$ cat src/rtl/wb_retire_pkg.sv
// wb_retire_pkg: shared record layout and constants for the WB retirement tracer.
package wb_retire_pkg;
  localparam int XLEN = 32;
  typedef struct packed {
    logic [63:0]     order;
    logic [XLEN-1:0] pc;
    logic [31:0]     insn;
    logic            rd_we;
    logic [4:0]      rd;
    logic [XLEN-1:0] rd_val;
    logic            exc;
  } retire_rec_t;
  localparam int REC_W = $bits(retire_rec_t);
  localparam logic [31:0] NOP_INSN = 32'h13;
  localparam logic [XLEN-1:0] PC_INIT = 32'h200;
endpackage

$ cat src/rtl/wb_retire_fifo.sv
// wb_retire_fifo: synchronous FIFO with async reset; wrap-bit pointers give full/empty.
module wb_retire_fifo #(
  parameter int W     = 8,
  parameter int DEPTH = 4
) (
  input  logic         clk,
  input  logic         rst_n,
  input  logic         push_i,
  input  logic         pop_i,
  input  logic [W-1:0] din_i,
  output logic [W-1:0] dout_o,
  output logic         full_o,
  output logic         empty_o
);
  localparam int AW = $clog2(DEPTH);
  logic [AW:0]  wptr_q, wptr_d, rptr_q, rptr_d;
  logic [W-1:0] mem_q [DEPTH];
  logic         push_ok, pop_ok;
  assign empty_o = wptr_q == rptr_q;
  assign full_o  = (wptr_q[AW] != rptr_q[AW]) && (wptr_q[AW-1:0] == rptr_q[AW-1:0]);
  assign pop_ok  = pop_i & ~empty_o;
  assign push_ok = push_i & (~full_o | pop_ok);
  assign dout_o  = mem_q[rptr_q[AW-1:0]];
  always_comb begin
    wptr_d = push_ok ? wptr_q + 1'b1 : wptr_q;
    rptr_d = pop_ok ? rptr_q + 1'b1 : rptr_q;
  end
  always_ff @(posedge clk or negedge rst_n) begin
    if (!rst_n) begin
      wptr_q <= '0;
      rptr_q <= '0;
    end else begin
      wptr_q <= wptr_d;
      rptr_q <= rptr_d;
    end
  end
  always_ff @(posedge clk) begin
    if (push_ok) mem_q[wptr_q[AW-1:0]] <= din_i;
  end
endmodule

$ cat src/rtl/wb_retire_tracer.sv
// wb_retire_tracer: packs WB retirements into trace records streamed through a FIFO.
// Optional shadow register file enabled by `define WB_RETIRE_SHADOW_RF_EN.
module wb_retire_tracer
  import wb_retire_pkg::*;
#(
  parameter int DEPTH = 4,
  parameter int CNTW  = 16
) (
  input  logic             clk,
  input  logic             rst_n,
  input  logic             wb_valid_i,
  input  logic [XLEN-1:0]  wb_pc_i,
  input  logic [31:0]      wb_insn_i,
  input  logic             wb_we_i,
  input  logic [4:0]       wb_dst_i,
  input  logic [XLEN-1:0]  wb_r_i,
  input  logic             wb_exc_i,
  output logic             trace_valid_o,
  input  logic             trace_ready_i,
  output logic [REC_W-1:0] trace_rec_o,
  output logic [63:0]      order_o,
  output logic [CNTW-1:0]  drop_cnt_o,
  output logic             overflow_o,
  input  logic [4:0]       shadow_idx_i,
  output logic [XLEN-1:0]  shadow_q_o
);
  logic [63:0]      order_q, order_d;
  logic [CNTW-1:0]  drop_q, drop_d;
  logic             ovf_q, ovf_d;
  logic             full, empty, push, pop, drop, rd_we;
  retire_rec_t      rec;
  logic [REC_W-1:0] head;
  always_comb begin
    rd_we   = wb_we_i & (|wb_dst_i) & ~wb_exc_i;
    rec     = '{order: order_q, pc: wb_pc_i, insn: wb_insn_i, rd_we: rd_we,
                rd: rd_we ? wb_dst_i : 5'd0, rd_val: rd_we ? wb_r_i : '0, exc: wb_exc_i};
    pop     = ~empty & trace_ready_i;
    push    = wb_valid_i & (~full | pop);
    drop    = wb_valid_i & full & ~pop;
    order_d = wb_valid_i ? order_q + 64'd1 : order_q;
    drop_d  = (drop && !(&drop_q)) ? drop_q + 1'b1 : drop_q;
    ovf_d   = ovf_q | drop;
  end
  always_ff @(posedge clk or negedge rst_n) begin
    if (!rst_n) begin
      order_q <= '0;
      drop_q  <= '0;
      ovf_q   <= 1'b0;
    end else begin
      order_q <= order_d;
      drop_q  <= drop_d;
      ovf_q   <= ovf_d;
    end
  end
  wb_retire_fifo #(.W(REC_W), .DEPTH(DEPTH)) u_fifo (
    .clk(clk), .rst_n(rst_n), .push_i(push), .pop_i(pop),
    .din_i(rec), .dout_o(head), .full_o(full), .empty_o(empty)
  );
  // Mask the head so uninitialised storage never leaks onto the port while empty.
  assign trace_valid_o = ~empty;
  assign trace_rec_o   = empty ? '0 : head;
  assign order_o       = order_q;
  assign drop_cnt_o    = drop_q;
  assign overflow_o    = ovf_q;
`ifdef WB_RETIRE_SHADOW_RF_EN
  logic [XLEN-1:0] shadow_q [1:31];
  always_ff @(posedge clk or negedge rst_n) begin
    if (!rst_n) begin
      for (int i = 1; i < 32; i++) shadow_q[i] <= '0;
    end else if (wb_valid_i && rd_we) begin
      shadow_q[wb_dst_i] <= wb_r_i;
    end
  end
  assign shadow_q_o = (shadow_idx_i == 5'd0) ? '0 : shadow_q[shadow_idx_i];
`else
  logic unused_shadow_idx;
  assign unused_shadow_idx = ^shadow_idx_i;
  assign shadow_q_o = '0;
`endif
endmodule

$ cat config.mk
export PLATFORM = ihp-sg13g2
export DESIGN_NAME = wb_retire_tracer
export DESIGN_NICKNAME = d
export VERILOG_FILES = /design/src/rtl/wb_retire_pkg.sv /design/src/rtl/wb_retire_fifo.sv /design/src/rtl/wb_retire_tracer.sv
export SDC_FILE = /design/constraint.sdc
export NUM_CORES = 1
export LEC_CHECK = 0
export ABC_AREA = 1
export BUFFER_PORTS_ARGS = -buffer_cell sg13g2_buf_2
export CELL_PAD_IN_SITES_DETAIL_PLACEMENT = 1
export CELL_PAD_IN_SITES_GLOBAL_PLACEMENT = 2
export CORE_UTILIZATION = 30
export DETAILED_ROUTE_END_ITERATION = 6
export MAX_ROUTING_LAYER = Metal4
export PLACE_DENSITY_LB_ADDON = 0.1
export SLEW_MARGIN = 20
export SYNTH_ARGS = -nofsm -noshare
export SYNTH_HDL_FRONTEND = slang
export SYNTH_SLANG_ARGS = --single-unit
export TNS_END_PERCENT = 30
$ cat constraint.sdc
create_clock -name clk -period 6.35 [get_ports clk]
set_input_delay 1.27 -clock clk [delete_from_list [all_inputs] [get_ports clk]]
set_output_delay 1.27 -clock clk [all_outputs]
set_load 0.1 [all_outputs]
======== After elaboration in Yosys (flattened, before gate mapping) ========
Memories as Yosys holds them, arrays and structs flattened.
Cells that the tools add are included.
Widths: inputs -> output; s select.
cells by class
  bitwise logic cells ..................... 15
  reduce and logical (&&, ||, !) cells .... 5
  add/subtract/negate cells ............... 4
  multiplexer cells ....................... 5
  equality and inequality tests ........... 3
operator list
  kind                   number
  $mux 167               1
  $add 64x1->64 const B  1
  $mux 32                1
  $add 16x1->16 const B  1
  $reduce_and 16->1      1
  $and 1x1->1            8
  $add 3x1->3 const B    2
  $mux 5                 1
  $reduce_or 5->1        1
  $not 1->1              4
  $eq 3x3->1             1
  $or 1x1->1             3
  $eq 2x2->1             1
  $logic_and 1x1->1      2
  $mux 1                 2
  $logic_not 1->1        1
  $ne 1x1->1             1
word-level totals
  flip-flop bits (word level) ............. 87
  memories kept ........................... 1
  memory bits (writable) .................. 668
  logic and storage cells ................. 38
  output and inout port bits .............. 281
  input bits .............................. 112
memories
  name          words  bits a word  rd ports  clocked after memory_dff  wr ports  line                  RTL
  u_fifo.mem_q  4      167          1         0                         1         wb_retire_fifo.sv:17  logic [W-1:0] mem_q [DEPTH];

======== Logic depth before layout (Yosys ltp) ========
Gate-level depths: netlist of run 1.
  depth after elaboration ................. 8
  gate-level depth with buffers ........... 17
  gate-level depth less buffers ........... 16

======== Hierarchy ========
From an unflattened synthesis of run 1, not the netlist that was laid out.
second synthesis, totals
  cells, all modules ...................... 4,549
  area total of the unflattened synthesis .. 76,463.4 um2
modules (own cells, without submodules)
  module            sequential area each (um2)  times used  area each (um2)  cells each
  wb_retire_fifo    33,018.5                    1           66,375.3         3,783
  wb_retire_tracer  3,968.1                     1           10,088.0         766

======== Worst setup path after synthesis of run 1 ========
Ideal clock, no wire load.
  kind .................................... input to register
  start ................................... in wb_valid_i
  end ..................................... reg order_q[53], in the netlist order_o[53]
  path buffers ............................ 5
  data arrival time ....................... 2.840 ns
  setup time .............................. 0.118 ns
  required time ........................... 6.232 ns
  stages .................................. 17
  slack ................................... 3.393 ns
  path through ............................ buf_16 -> nand2_2 -> nor2_2 -> nand4_1 -> buf_4 -> nor3_2 -> nand4_1 -> buf_4 -> nor3_2 -> nand4_1 -> buf_4 -> nor3_2 -> nand3_1 -> buf_4 -> nor3_2 -> nor2b_2 -> nor2_2
RTL lines
  element                 line                    RTL
  start: declaration      wb_retire_tracer.sv:11  input logic wb_valid_i,
  end signal: assignment  wb_retire_tracer.sv:50  order_q <= order_d;
  end: declaration        wb_retire_tracer.sv:27  logic [63:0] order_q, order_d;

======== Worst setup path in the final report of run 1 ========
  start ................................... reg u_fifo.rptr_q[0]
  end ..................................... out trace_rec_o[111]
on the way
  cells in the longest elaborated chain, start to end .. 2
  elaborated cells between the ends (all ways) .. 3
  those cells by class .................... eq/ne: 1; mux: 1; memory: 1
ends and longest elaborated chain
  element                                      line                    RTL
  start: declaration                           wb_retire_fifo.sv:16    logic [AW:0] wptr_q, wptr_d, rptr_q, rptr_d;
  start signal: assignment                     wb_retire_fifo.sv:34    rptr_q <= rptr_d;
  $mem_v2 4x167 or $eq 3x3->1 (tied branches)  -
  $mux 167 *                                   wb_retire_tracer.sv:61  assign trace_rec_o = empty ? '0 : head;
  end: declaration                             wb_retire_tracer.sv:20  output logic [REC_W-1:0] trace_rec_o,
Mark *: on every way between the ends. The rest lies on a longest branch, timed or not.

==> results of run 1 <==
[critical path, stage by stage (launching register included)]
cell	delay [ns]
dfrbpq_1	0.26
buf_1	0.23
buf_1	0.25
buf_1	0.24
buf_1	0.22
buf_1	0.16
buf_1	0.15
buf_1	0.18
buf_1	0.22
buf_1	0.21
o21ai_1	0.10
a21oi_1	0.09
a221oi_1	0.06
nor2_1	0.10
buf_2	0.24
[routing by layer]
layer | wire length [um] | vias up | global-route usage, %
Metal1 | - | 14396 | -
Metal2 | 77460 | 11859 | 18.08
Metal3 | 67130 | 104 | 13.16
Metal4 | 769 | 0 | 0.03238
Metal5 | 0 | - | -
[worst min-delay path by stage]
stage | from | cells past startpoint | end | slack (ns)
3_5_place_dp | u_fifo.mem_q[2][126]$_DFFE_PP_ | 2 | u_fifo.mem_q[2][126]$_DFFE_PP_ | 0.28
4_1_cts | u_fifo.mem_q[2][126]$_DFFE_PP_ | 2 | u_fifo.mem_q[2][126]$_DFFE_PP_ | 0.29
5_1_grt | drop_cnt_o[3]$_DFFE_PN0P_ | 1 | drop_cnt_o[3]$_DFFE_PN0P_ | 0.30
6_report | drop_cnt_o[8]$_DFFE_PN0P_ | 1 | drop_cnt_o[8]$_DFFE_PN0P_ | 0.28
3_3_place_gp | u_fifo.mem_q[2][51]$_DFFE_PP_ | 2 | u_fifo.mem_q[2][51]$_DFFE_PP_ | 0.28
2_1_floorplan | u_fifo.wptr_q[2]$_DFFE_PN0P_ | 1 | u_fifo.wptr_q[2]$_DFFE_PN0P_ | 0.26
[where the power goes]
part	internal (mW)	total [mW]	switching (mW)
Combinational	2.00	8.84	6.83
Sequential	8.78	9.27	0.495
Clock	2.61	4.05	1.44
[cell type report]
class                      count  area [um2]
clock buffer                 114        5171
fill                       14462      131100
inverter                     329        1802
multi-input combinational   2198       20870
sequential                   755       36990
tie                          700        5080
timing repair buffer         736        6027
[stage by stage]
stage	setup WS (ns)	total power [mW]	cells	cell area (um2)
after global placement	2.142	18.32	4718	70770
after global routing	1.565	23.36	4832	75940
after floorplan	3.393	15.83	4381	67760
after CTS	1.815	22.49	4832	75940
final	2.009	22.16	4832	75940
after detailed placement	2.088	18.38	4718	70770
[registers in the layout, indices dropped and copies added, names as in the netlist]
name           count
u_fifo.mem_q     668
order_o           64
drop_cnt_o        16
u_fifo.rptr_q      3
u_fifo.wptr_q      3
overflow_o         1
[cells in the final DEF, fill, tap and decap left out, drive strengths merged]
cell type,instances
tielo,32
o21ai,601
tiehi,668
nor2,342
dfrbpq,755
a21o,1
xnor2,64
buf,850
mux2,111
a21oi,304
nor4,5
nand2b,3
and2,3
nor2b,47
a22oi,1
nand2,487
a221oi,167
nand4,12
xor2,9
inv,329
nor3,23
nand3,16
and4,2
[logic make-up (layout without fill, tap and decap cells)]
| kind of cell | count (synthesis) | after routing | share of synthesized area, % |
|---|---|---|---|
| buf+inv | 728 | 1179 | 7.689 |
| flops | 755 | 755 | 58.99 |
| compound gates | 1074 | 1074 | 17.00 |
| mux | 111 | 111 | 3.212 |
| xor+xnor | 73 | 73 | 1.690 |
| other cells | 2 | 700 | 0.02315 |
| simple gates | 940 | 940 | 11.39 |
==> reports/qor.csv, run 1 <==
metric,value,unit
vias in the first global route,29526,
most common cell in the netlist,dfrbpq_1,
Vias/cell,5.455,
Syn-to-layout area delta,21.13,%
VDD IR max,13.93,mV
count of final hold-check violations,0,
Period minus WS final,4.341,ns
Crit path required time,5.08,ns
Die W,492.1,um
Sum Neg Setup Slack,0,ns
Core ar.,207100,um2
root buf cell,buf_16,
reg2reg path depth,12,
DR WL/cell,30.08,um
initial antenna violation count,0,
clk slew on worst S/H paths,0.03,ns
final worst-path cycle share,68.36,%
CP endpoint kind,primary output,
critical path launch point type,register,
Starting Density,30.28,%
post-synthesis cell type count,32,
ratio of cells with drive above 1 in the final layout,10.29,%
n_diodes,0,
crit path capture,trace_rec_o[111],
Netlist Area Pre-Place,62690,um2
Setup CP Type,register to primary output,
die height,492.1,um
Synth Warn #,1,
Well Taps,0,
# clock sinks,755,
post-synthesis sequential area ratio,58.99,%
Reg-to-Reg End,order_o[53]$_DFFE_PN0P_,
vias,26359,
first-pass GRT wire length,218100,um
"buffers from clock root to sink, at most",3,
fin util,36.68,%
GRT Overall Usage,10.63,%
nets@finish,4944,
die area,242200,um2
DRT iter0 DRCs,865,
GP Congestion,0.6129,
Detail Route Antenna Nets,0,
top post-synthesis cells by area,"dfrbpq_1 (59%), o21ai_1 (8.7%), nand2_1 (5.6%)",
dominant cell type by area after synthesis,dfrbpq_1,
Worst-Skew Late Latency,0.36,ns
"Setup Fix Bufs, Post-CTS",0,
Slew @ Worst Pin,0.8734,ns
buffers added on ports,355,
Post-synth top cells,"dfrbpq_1 (755), o21ai_1 (601), nand2_1 (485)",
Yosys reg bits,755,
static leakage,8199,nW
WP data arrival,3.07,ns
# resized after CTS,0,
worst-path maximum fanout,8,
maxcap violations,0,
CTS Hold Bufs,0,
I/O pin cnt,393,
HPWL after DPL,114000,um
CTS tree,done,
Power Dens Cells,291.8,nW/um2
worst r2r src,order_o[0]$_DFFE_PN0P_,
Synth Flop Type,dfrbpq_1,
failing checks,max-fanout violations,
CTS Buf Count,112,
DR pass1 iterations,5,
Yosys top cell area share,58.99,%
max-fanout violation count,1,
number of H-tree levels,4,
final setup vio count,0,
# DRC,0,
RSZ-0062 raised after global routing,no,
Final Hold Slack,0.2845,ns
Post-Route WL,145400,um
global route overflow,0,
largest net degree at the start of global routing,17,
class of the worst hold path,register to register,
max-slew violations,0,
Post-Syn Instances,3683,
CP startpoint,u_fifo.rptr_q[0]$_DFFE_PN0P_,
"Avg Cell Area, Syn",17.02,um2
outcome,"complete, but fails checks",
Slew HR,65.17,%
FP Rows,120,
Fmax,230.4,MHz
"setup slack, reg-to-reg",3.35,ns
Worst Skew,0.009252,ns
(Power assumes the default switching activity.)
==> inputs of run 2 (changes only) <==
==> constraint.sdc (replaced) <==
create_clock -name clk -period 4.5 [get_ports clk]
set_input_delay 0.9 -clock clk [delete_from_list [all_inputs] [get_ports clk]]
set_output_delay 0.9 -clock clk [all_outputs]
set_load 0.1 [all_outputs]
==> run 2 against run 1 <==
The flow still finishes with violations (max-fanout violations). Largest cell class unchanged. Highest routed layer unchanged. Clock skew hardly changed. Clock power grew 41%. Flip-flop and latch count did not move.
==> reports/qor.csv, run 2 (synthesized netlist as in run 1, its figures left out) <==
metric,value,unit
HPWL after DPL,114200,um
Vias/cell,5.486,
CTS Buf Count,112,
DR WL/cell,30.05,um
worst-path maximum fanout,8,
Setup CP Type,register to primary output,
Final Hold Slack,0.2829,ns
Post-Route WL,145800,um
"commonest non-fill, non-tap cell in the layout",dfrbpq_1,
number of H-tree levels,4,
Finished Layout Cells,4851,
Clock power frac,18.3,%
critical path launch point type,register,
Slew HR,71.60,%
FP Rows,120,
maxcap violations,0,
VDD IR max,12.43,mV
DR pass1 iterations,4,
# resized after CTS,0,
Reg-to-Reg End,order_o[53]$_DFFE_PN0P_,
count of final hold-check violations,0,
combinational share of power,39.9,%
Starting Density,30.28,%
buffers added on ports,355,
outcome,"complete, but fails checks",
I/O pin cnt,393,
CTS tree,done,
Fmax,285.1,MHz
sw power,12.37,mW
Well Taps,0,
"buffers from clock root to sink, at most",3,
sequential power share,41.8,%
CTS Hold Bufs,0,
reg2reg path depth,12,
hold path endpoint,drop_cnt_o[8]$_DFFE_PN0P_,
max-fanout violation count,1,
Sw Ratio,39.52,%
Die W,492.1,um
class of the worst hold path,register to register,
GRT Overall Usage,10.62,%
DP Worst Slack,0.6987,ns
Worst Skew,0.009426,ns
ratio of cells with drive above 1 in the final layout,10.60,%
vias,26615,
most frequent cells in the layout,"dfrbpq_1 (755), tiehi (668), o21ai_1 (601)",
Detail Route Antenna Nets,0,
fin util,36.79,%
die area,242200,um2
WP data arrival,2.61,ns
"Max stage delay cell, worst path",nor2_1,
RSZ-0062 raised after global routing,no,
Period minus WS final,3.508,ns
GP Congestion,0.6129,
CP endpoint kind,primary output,
final setup vio count,0,
# clock sinks,755,
# DRC,0,
Core ar.,207100,um2
Sum Neg Setup Slack,0,ns
largest net degree at the start of global routing,17,
Int Power,18.93,mW
Worst-Skew Late Latency,0.36,ns
vias in the first global route,29808,
"Setup Fix Bufs, Post-CTS",0,
global route overflow,0,
crit-path cells,inv_1 > nor2_1 > buf_2 > buf_1 > buf_1 > a221oi_1 > nor2_1 > buf_2,
Slew @ Worst Pin,0.7122,ns
layout filler cell count,14460,
root buf cell,buf_16,
initial antenna violation count,0,
clk slew on worst S/H paths,0.03,ns
"setup slack, reg-to-reg",1.59,ns
Final WS setup,0.9922,ns
final worst-path cycle share,77.95,%
hold path cells,1,
nets@finish,4963,
Worst Min Path Start,drop_cnt_o[8]$_DFFE_PN0P_,
Power Dens Cells,411.0,nW/um2
CP peak stage delay,0.59,ns
die height,492.1,um
n_diodes,0,
DRT iter0 DRCs,953,
number of flip-flops under the largest register name,668,
static leakage,8186,nW
first-pass GRT wire length,218500,um
worst r2r src,order_o[0]$_DFFE_PN0P_,
Crit path required time,3.60,ns
failing checks,max-fanout violations,
max-slew violations,0,
Syn-to-layout area delta,21.49,%
placed instance count,4737,
-- run 2: cell count changes in the layout (fill, tap and decap cells not counted), sizes merged --
cell	delta
buf	+19
-- run 2: metrics by stage --
step           area [um2]  total power, mW
3_3_place_gp        71000            25.87
5_1_grt             76170            33.00
2_1_floorplan       67760            22.34
6_report            76170            31.31
4_1_cts             76170            31.79
3_5_place_dp        71000            25.96
-- run 2: power groups by stage --
stage	sequential (mW)	clock [mW]	combinational, mW
2_1_floorplan	13.0	0	9.37
4_1_cts	13.1	5.85	12.8
3_5_place_dp	13.2	0	12.8
6_report	13.1	5.73	12.5
5_1_grt	13.3	6.10	13.6
3_3_place_gp	13.2	0	12.7
-- run 2: routing by layer --
layer	up-vias	global-route usage, %	share of wire [%]	wire length [um]
Metal5	-	-	0	0
Metal1	14459	-	-	-
Metal4	0	0	0.31	446
Metal2	12081	17.86	53	76860
Metal3	75	13.35	47	68490
-- run 2: final cells by class --
cell class | count | area, um2 | area share, %
Multi-Input combinational cell | 2198 | 20870 | 27.40
Sequential cell | 755 | 36990 | 48.56
Clock buffer | 114 | 5171 | 6.789
Inverter | 329 | 1802 | 2.365
Tie cell | 700 | 5080 | 6.670
Timing Repair Buffer | 755 | 6256 | 8.213
-- run 2: worst max-delay path by stage --
stage	from	endpoint	cells after the start
CTS	u_fifo.rptr_q[1]$_DFFE_PN0P_	trace_rec_o[12]	8
global route	u_fifo.rptr_q[1]$_DFFE_PN0P_	trace_rec_o[12]	8
detailed placement	wb_valid_i	order_o[53]$_DFFE_PN0P_	13
floorplan	wb_valid_i	order_o[53]$_DFFE_PN0P_	17
finish	u_fifo.rptr_q[1]$_DFFE_PN0P_	trace_rec_o[12]	8
global placement	wb_valid_i	order_o[53]$_DFFE_PN0P_	13
-- run 2: worst max-delay path, delay by kind of cell, from the launching register on --
family / cells / cell delay, ns
and+or+nand+nor: 2 / 0.67
AOI/OAI and AO/OA: 1 / 0.18
buffers and inverters: 5 / 1.19
DFF: 1 / 0.21
==> inputs of run 3 (changes only) <==
==> constraint.sdc (replaced) <==
create_clock -name clk -period 3.6 [get_ports clk]
set_input_delay 0.72 -clock clk [delete_from_list [all_inputs] [get_ports clk]]
set_output_delay 0.72 -clock clk [all_outputs]
set_load 0.1 [all_outputs]
==> run 3 against run 2 <==
Combinational power increased by 65%. Highest routed layer unchanged. Flip-flop and latch count unchanged. Sequential power up 25%. Critical path type unchanged. The run still ends with max-fanout violations unresolved. Clock skew is 0.0026 ns higher. Die area did not move. Final cell count rose by 0.27%. Critical endpoint is now trace_rec_o[24].
==> reports/qor.csv, run 3 (synthesized netlist as in run 1, its figures left out) <==
metric,value,unit
outcome,"complete, but fails checks",
failing checks,max-fanout violations,
root buf cell,buf_16,
most frequent cells in the layout,"dfrbpq_1 (755), tiehi (668), o21ai_1 (601)",
number of flip-flops under the largest register name,668,
final worst-path cycle share,85.02,%
max-fanout violation count,1,
Worst Min Path Start,u_fifo.mem_q[0][128]$_DFFE_PP_,
initial antenna violation count,1,
Core ar.,207100,um2
VDD IR max,15.78,mV
vias in the first global route,29907,
"buffers from clock root to sink, at most",3,
Detail Route Antenna Nets,0,
Syn-to-layout area delta,28.67,%
Final WS setup,0.5391,ns
first-pass GRT wire length,221700,um
crit-path cells,buf_2 > buf_1 > buf_1 > buf_1 > buf_1 > buf_1 > o21ai_1 > a21oi_1 > a221oi_1 > nor2_1 > buf_16,
Power Dens Cells,546.8,nW/um2
Worst-Skew Late Latency,0.36,ns
# resized after CTS,0,
DP Worst Slack,0.1369,ns
Worst Skew,0.01202,ns
Sum Neg Setup Slack,0,ns
# clock sinks,755,
DR WL/cell,30.29,um
CP bufs+invs,7,
worst r2r src,order_o[0]$_DFFE_PN0P_,
"Max stage delay cell, worst path",dfrbpq_1,
fin util,38.96,%
CTS Hold Bufs,0,
ratio of cells with drive above 1 in the final layout,10.86,%
hold path endpoint,u_fifo.mem_q[0][128]$_DFFE_PP_,
CTS tree,done,
Starting Density,30.28,%
n_diodes,0,
Setup CP Type,register to primary output,
class of the worst hold path,register to register,
clk slew on worst S/H paths,0.03,ns
CTS Buf Count,112,
placed instance count,4750,
vias,26559,
die height,492.1,um
Most common cell on crit path,buf_1,
FP Rows,120,
nets@finish,4976,
HPWL after DPL,115700,um
Slew @ Worst Pin,0.4471,ns
CP endpoint kind,primary output,
buffers added on ports,355,
Die W,492.1,um
cell family with the largest share of critical-path delay,buffers and inverters,
Post-Route WL,147300,um
GP Congestion,0.6138,
Finished Layout Cells,4864,
# DRC,0,
max-slew violations,0,
WP depth,11,
layout filler cell count,14191,
final setup vio count,0,
overall power,44.11,mW
WP data arrival,2.34,ns
Slew HR,82.17,%
die area,242200,um2
number of H-tree levels,4,
Reg-to-Reg End,order_o[53]$_DFFE_PN0P_,
I/O pin cnt,393,
Vias/cell,5.460,
count of final hold-check violations,0,
CP peak stage delay,0.23,ns
reg2reg path depth,12,
maxcap violations,0,
"commonest non-fill, non-tap cell in the layout",dfrbpq_1,
DRT iter0 DRCs,894,
Well Taps,0,
Crit path required time,2.88,ns
"setup slack, reg-to-reg",0.79,ns
static leakage,8040,nW
Fmax,326.7,MHz
"Setup Fix Bufs, Post-CTS",0,
global route overflow,0,
largest net degree at the start of global routing,17,
Period minus WS final,3.061,ns
hold path cells,2,
worst-path maximum fanout,8,
critical path launch point type,register,
DR pass1 iterations,4,
RSZ-0062 raised after global routing,no,
GRT Overall Usage,10.79,%
run 3: cell type report:
cell class	instances	area (um2)	area share [%]
multi-input cells	2198	20870	25.87
clock buffers	114	5171	6.410
flip-flops and latches	755	36990	45.85
repair buffers	768	10760	13.34
inverters	329	1802	2.233
tie cells	700	5080	6.298
run 3: worst register-to-register path, stage delays in order, from the launching register on:
cell      delay (ns)
dfrbpq_1        0.23
nand2_2         0.11
nor2_2          0.11
nand4_1         0.24
nor3_2          0.24
nand4_1         0.35
nor3_2          0.26
nand4_1         0.43
nor3_2          0.22
nand3_1         0.28
nor3_2          0.13
nor2b_2         0.05
nor2_2          0.04
run 3: metal layers:
layer	up-vias	wire length [um]	GRT usage [%]
Metal4	0	758	0
Metal2	11961	78880	18.43
Metal1	14501	-	-
Metal5	-	0	-
Metal3	97	67700	13.34
run 3: power breakdown:
group	total, mW	internal, mW	switching, mW
sequential	16.4	15.5	0.886
combinational	20.6	7.78	12.8
clock	7.17	4.60	2.56
run 3: worst max-delay path by stage:
stage / to / start / slack, ns
6_report: trace_rec_o[24] / u_fifo.rptr_q[0]$_DFFE_PN0P_ / 0.54
5_1_grt: trace_rec_o[19] / u_fifo.rptr_q[0]$_DFFE_PN0P_ / 0.10
2_1_floorplan: order_o[53]$_DFFE_PN0P_ / wb_valid_i / 1.19
3_3_place_gp: order_o[53]$_DFFE_PN0P_ / wb_valid_i / 0.20
3_5_place_dp: order_o[53]$_DFFE_PN0P_ / wb_valid_i / 0.14
4_1_cts: trace_rec_o[19] / u_fifo.rptr_q[0]$_DFFE_PN0P_ / 0.23
run 3: metrics by stage:
step | instance area, um2 | hold WS (ns)
6_report | 80670 | 0.2870
5_1_grt | 80670 | 0.2998
4_1_cts | 80670 | 0.2888
3_5_place_dp | 75500 | 0.2768
3_3_place_gp | 75500 | 0.2771
2_1_floorplan | 67760 | 0.2637
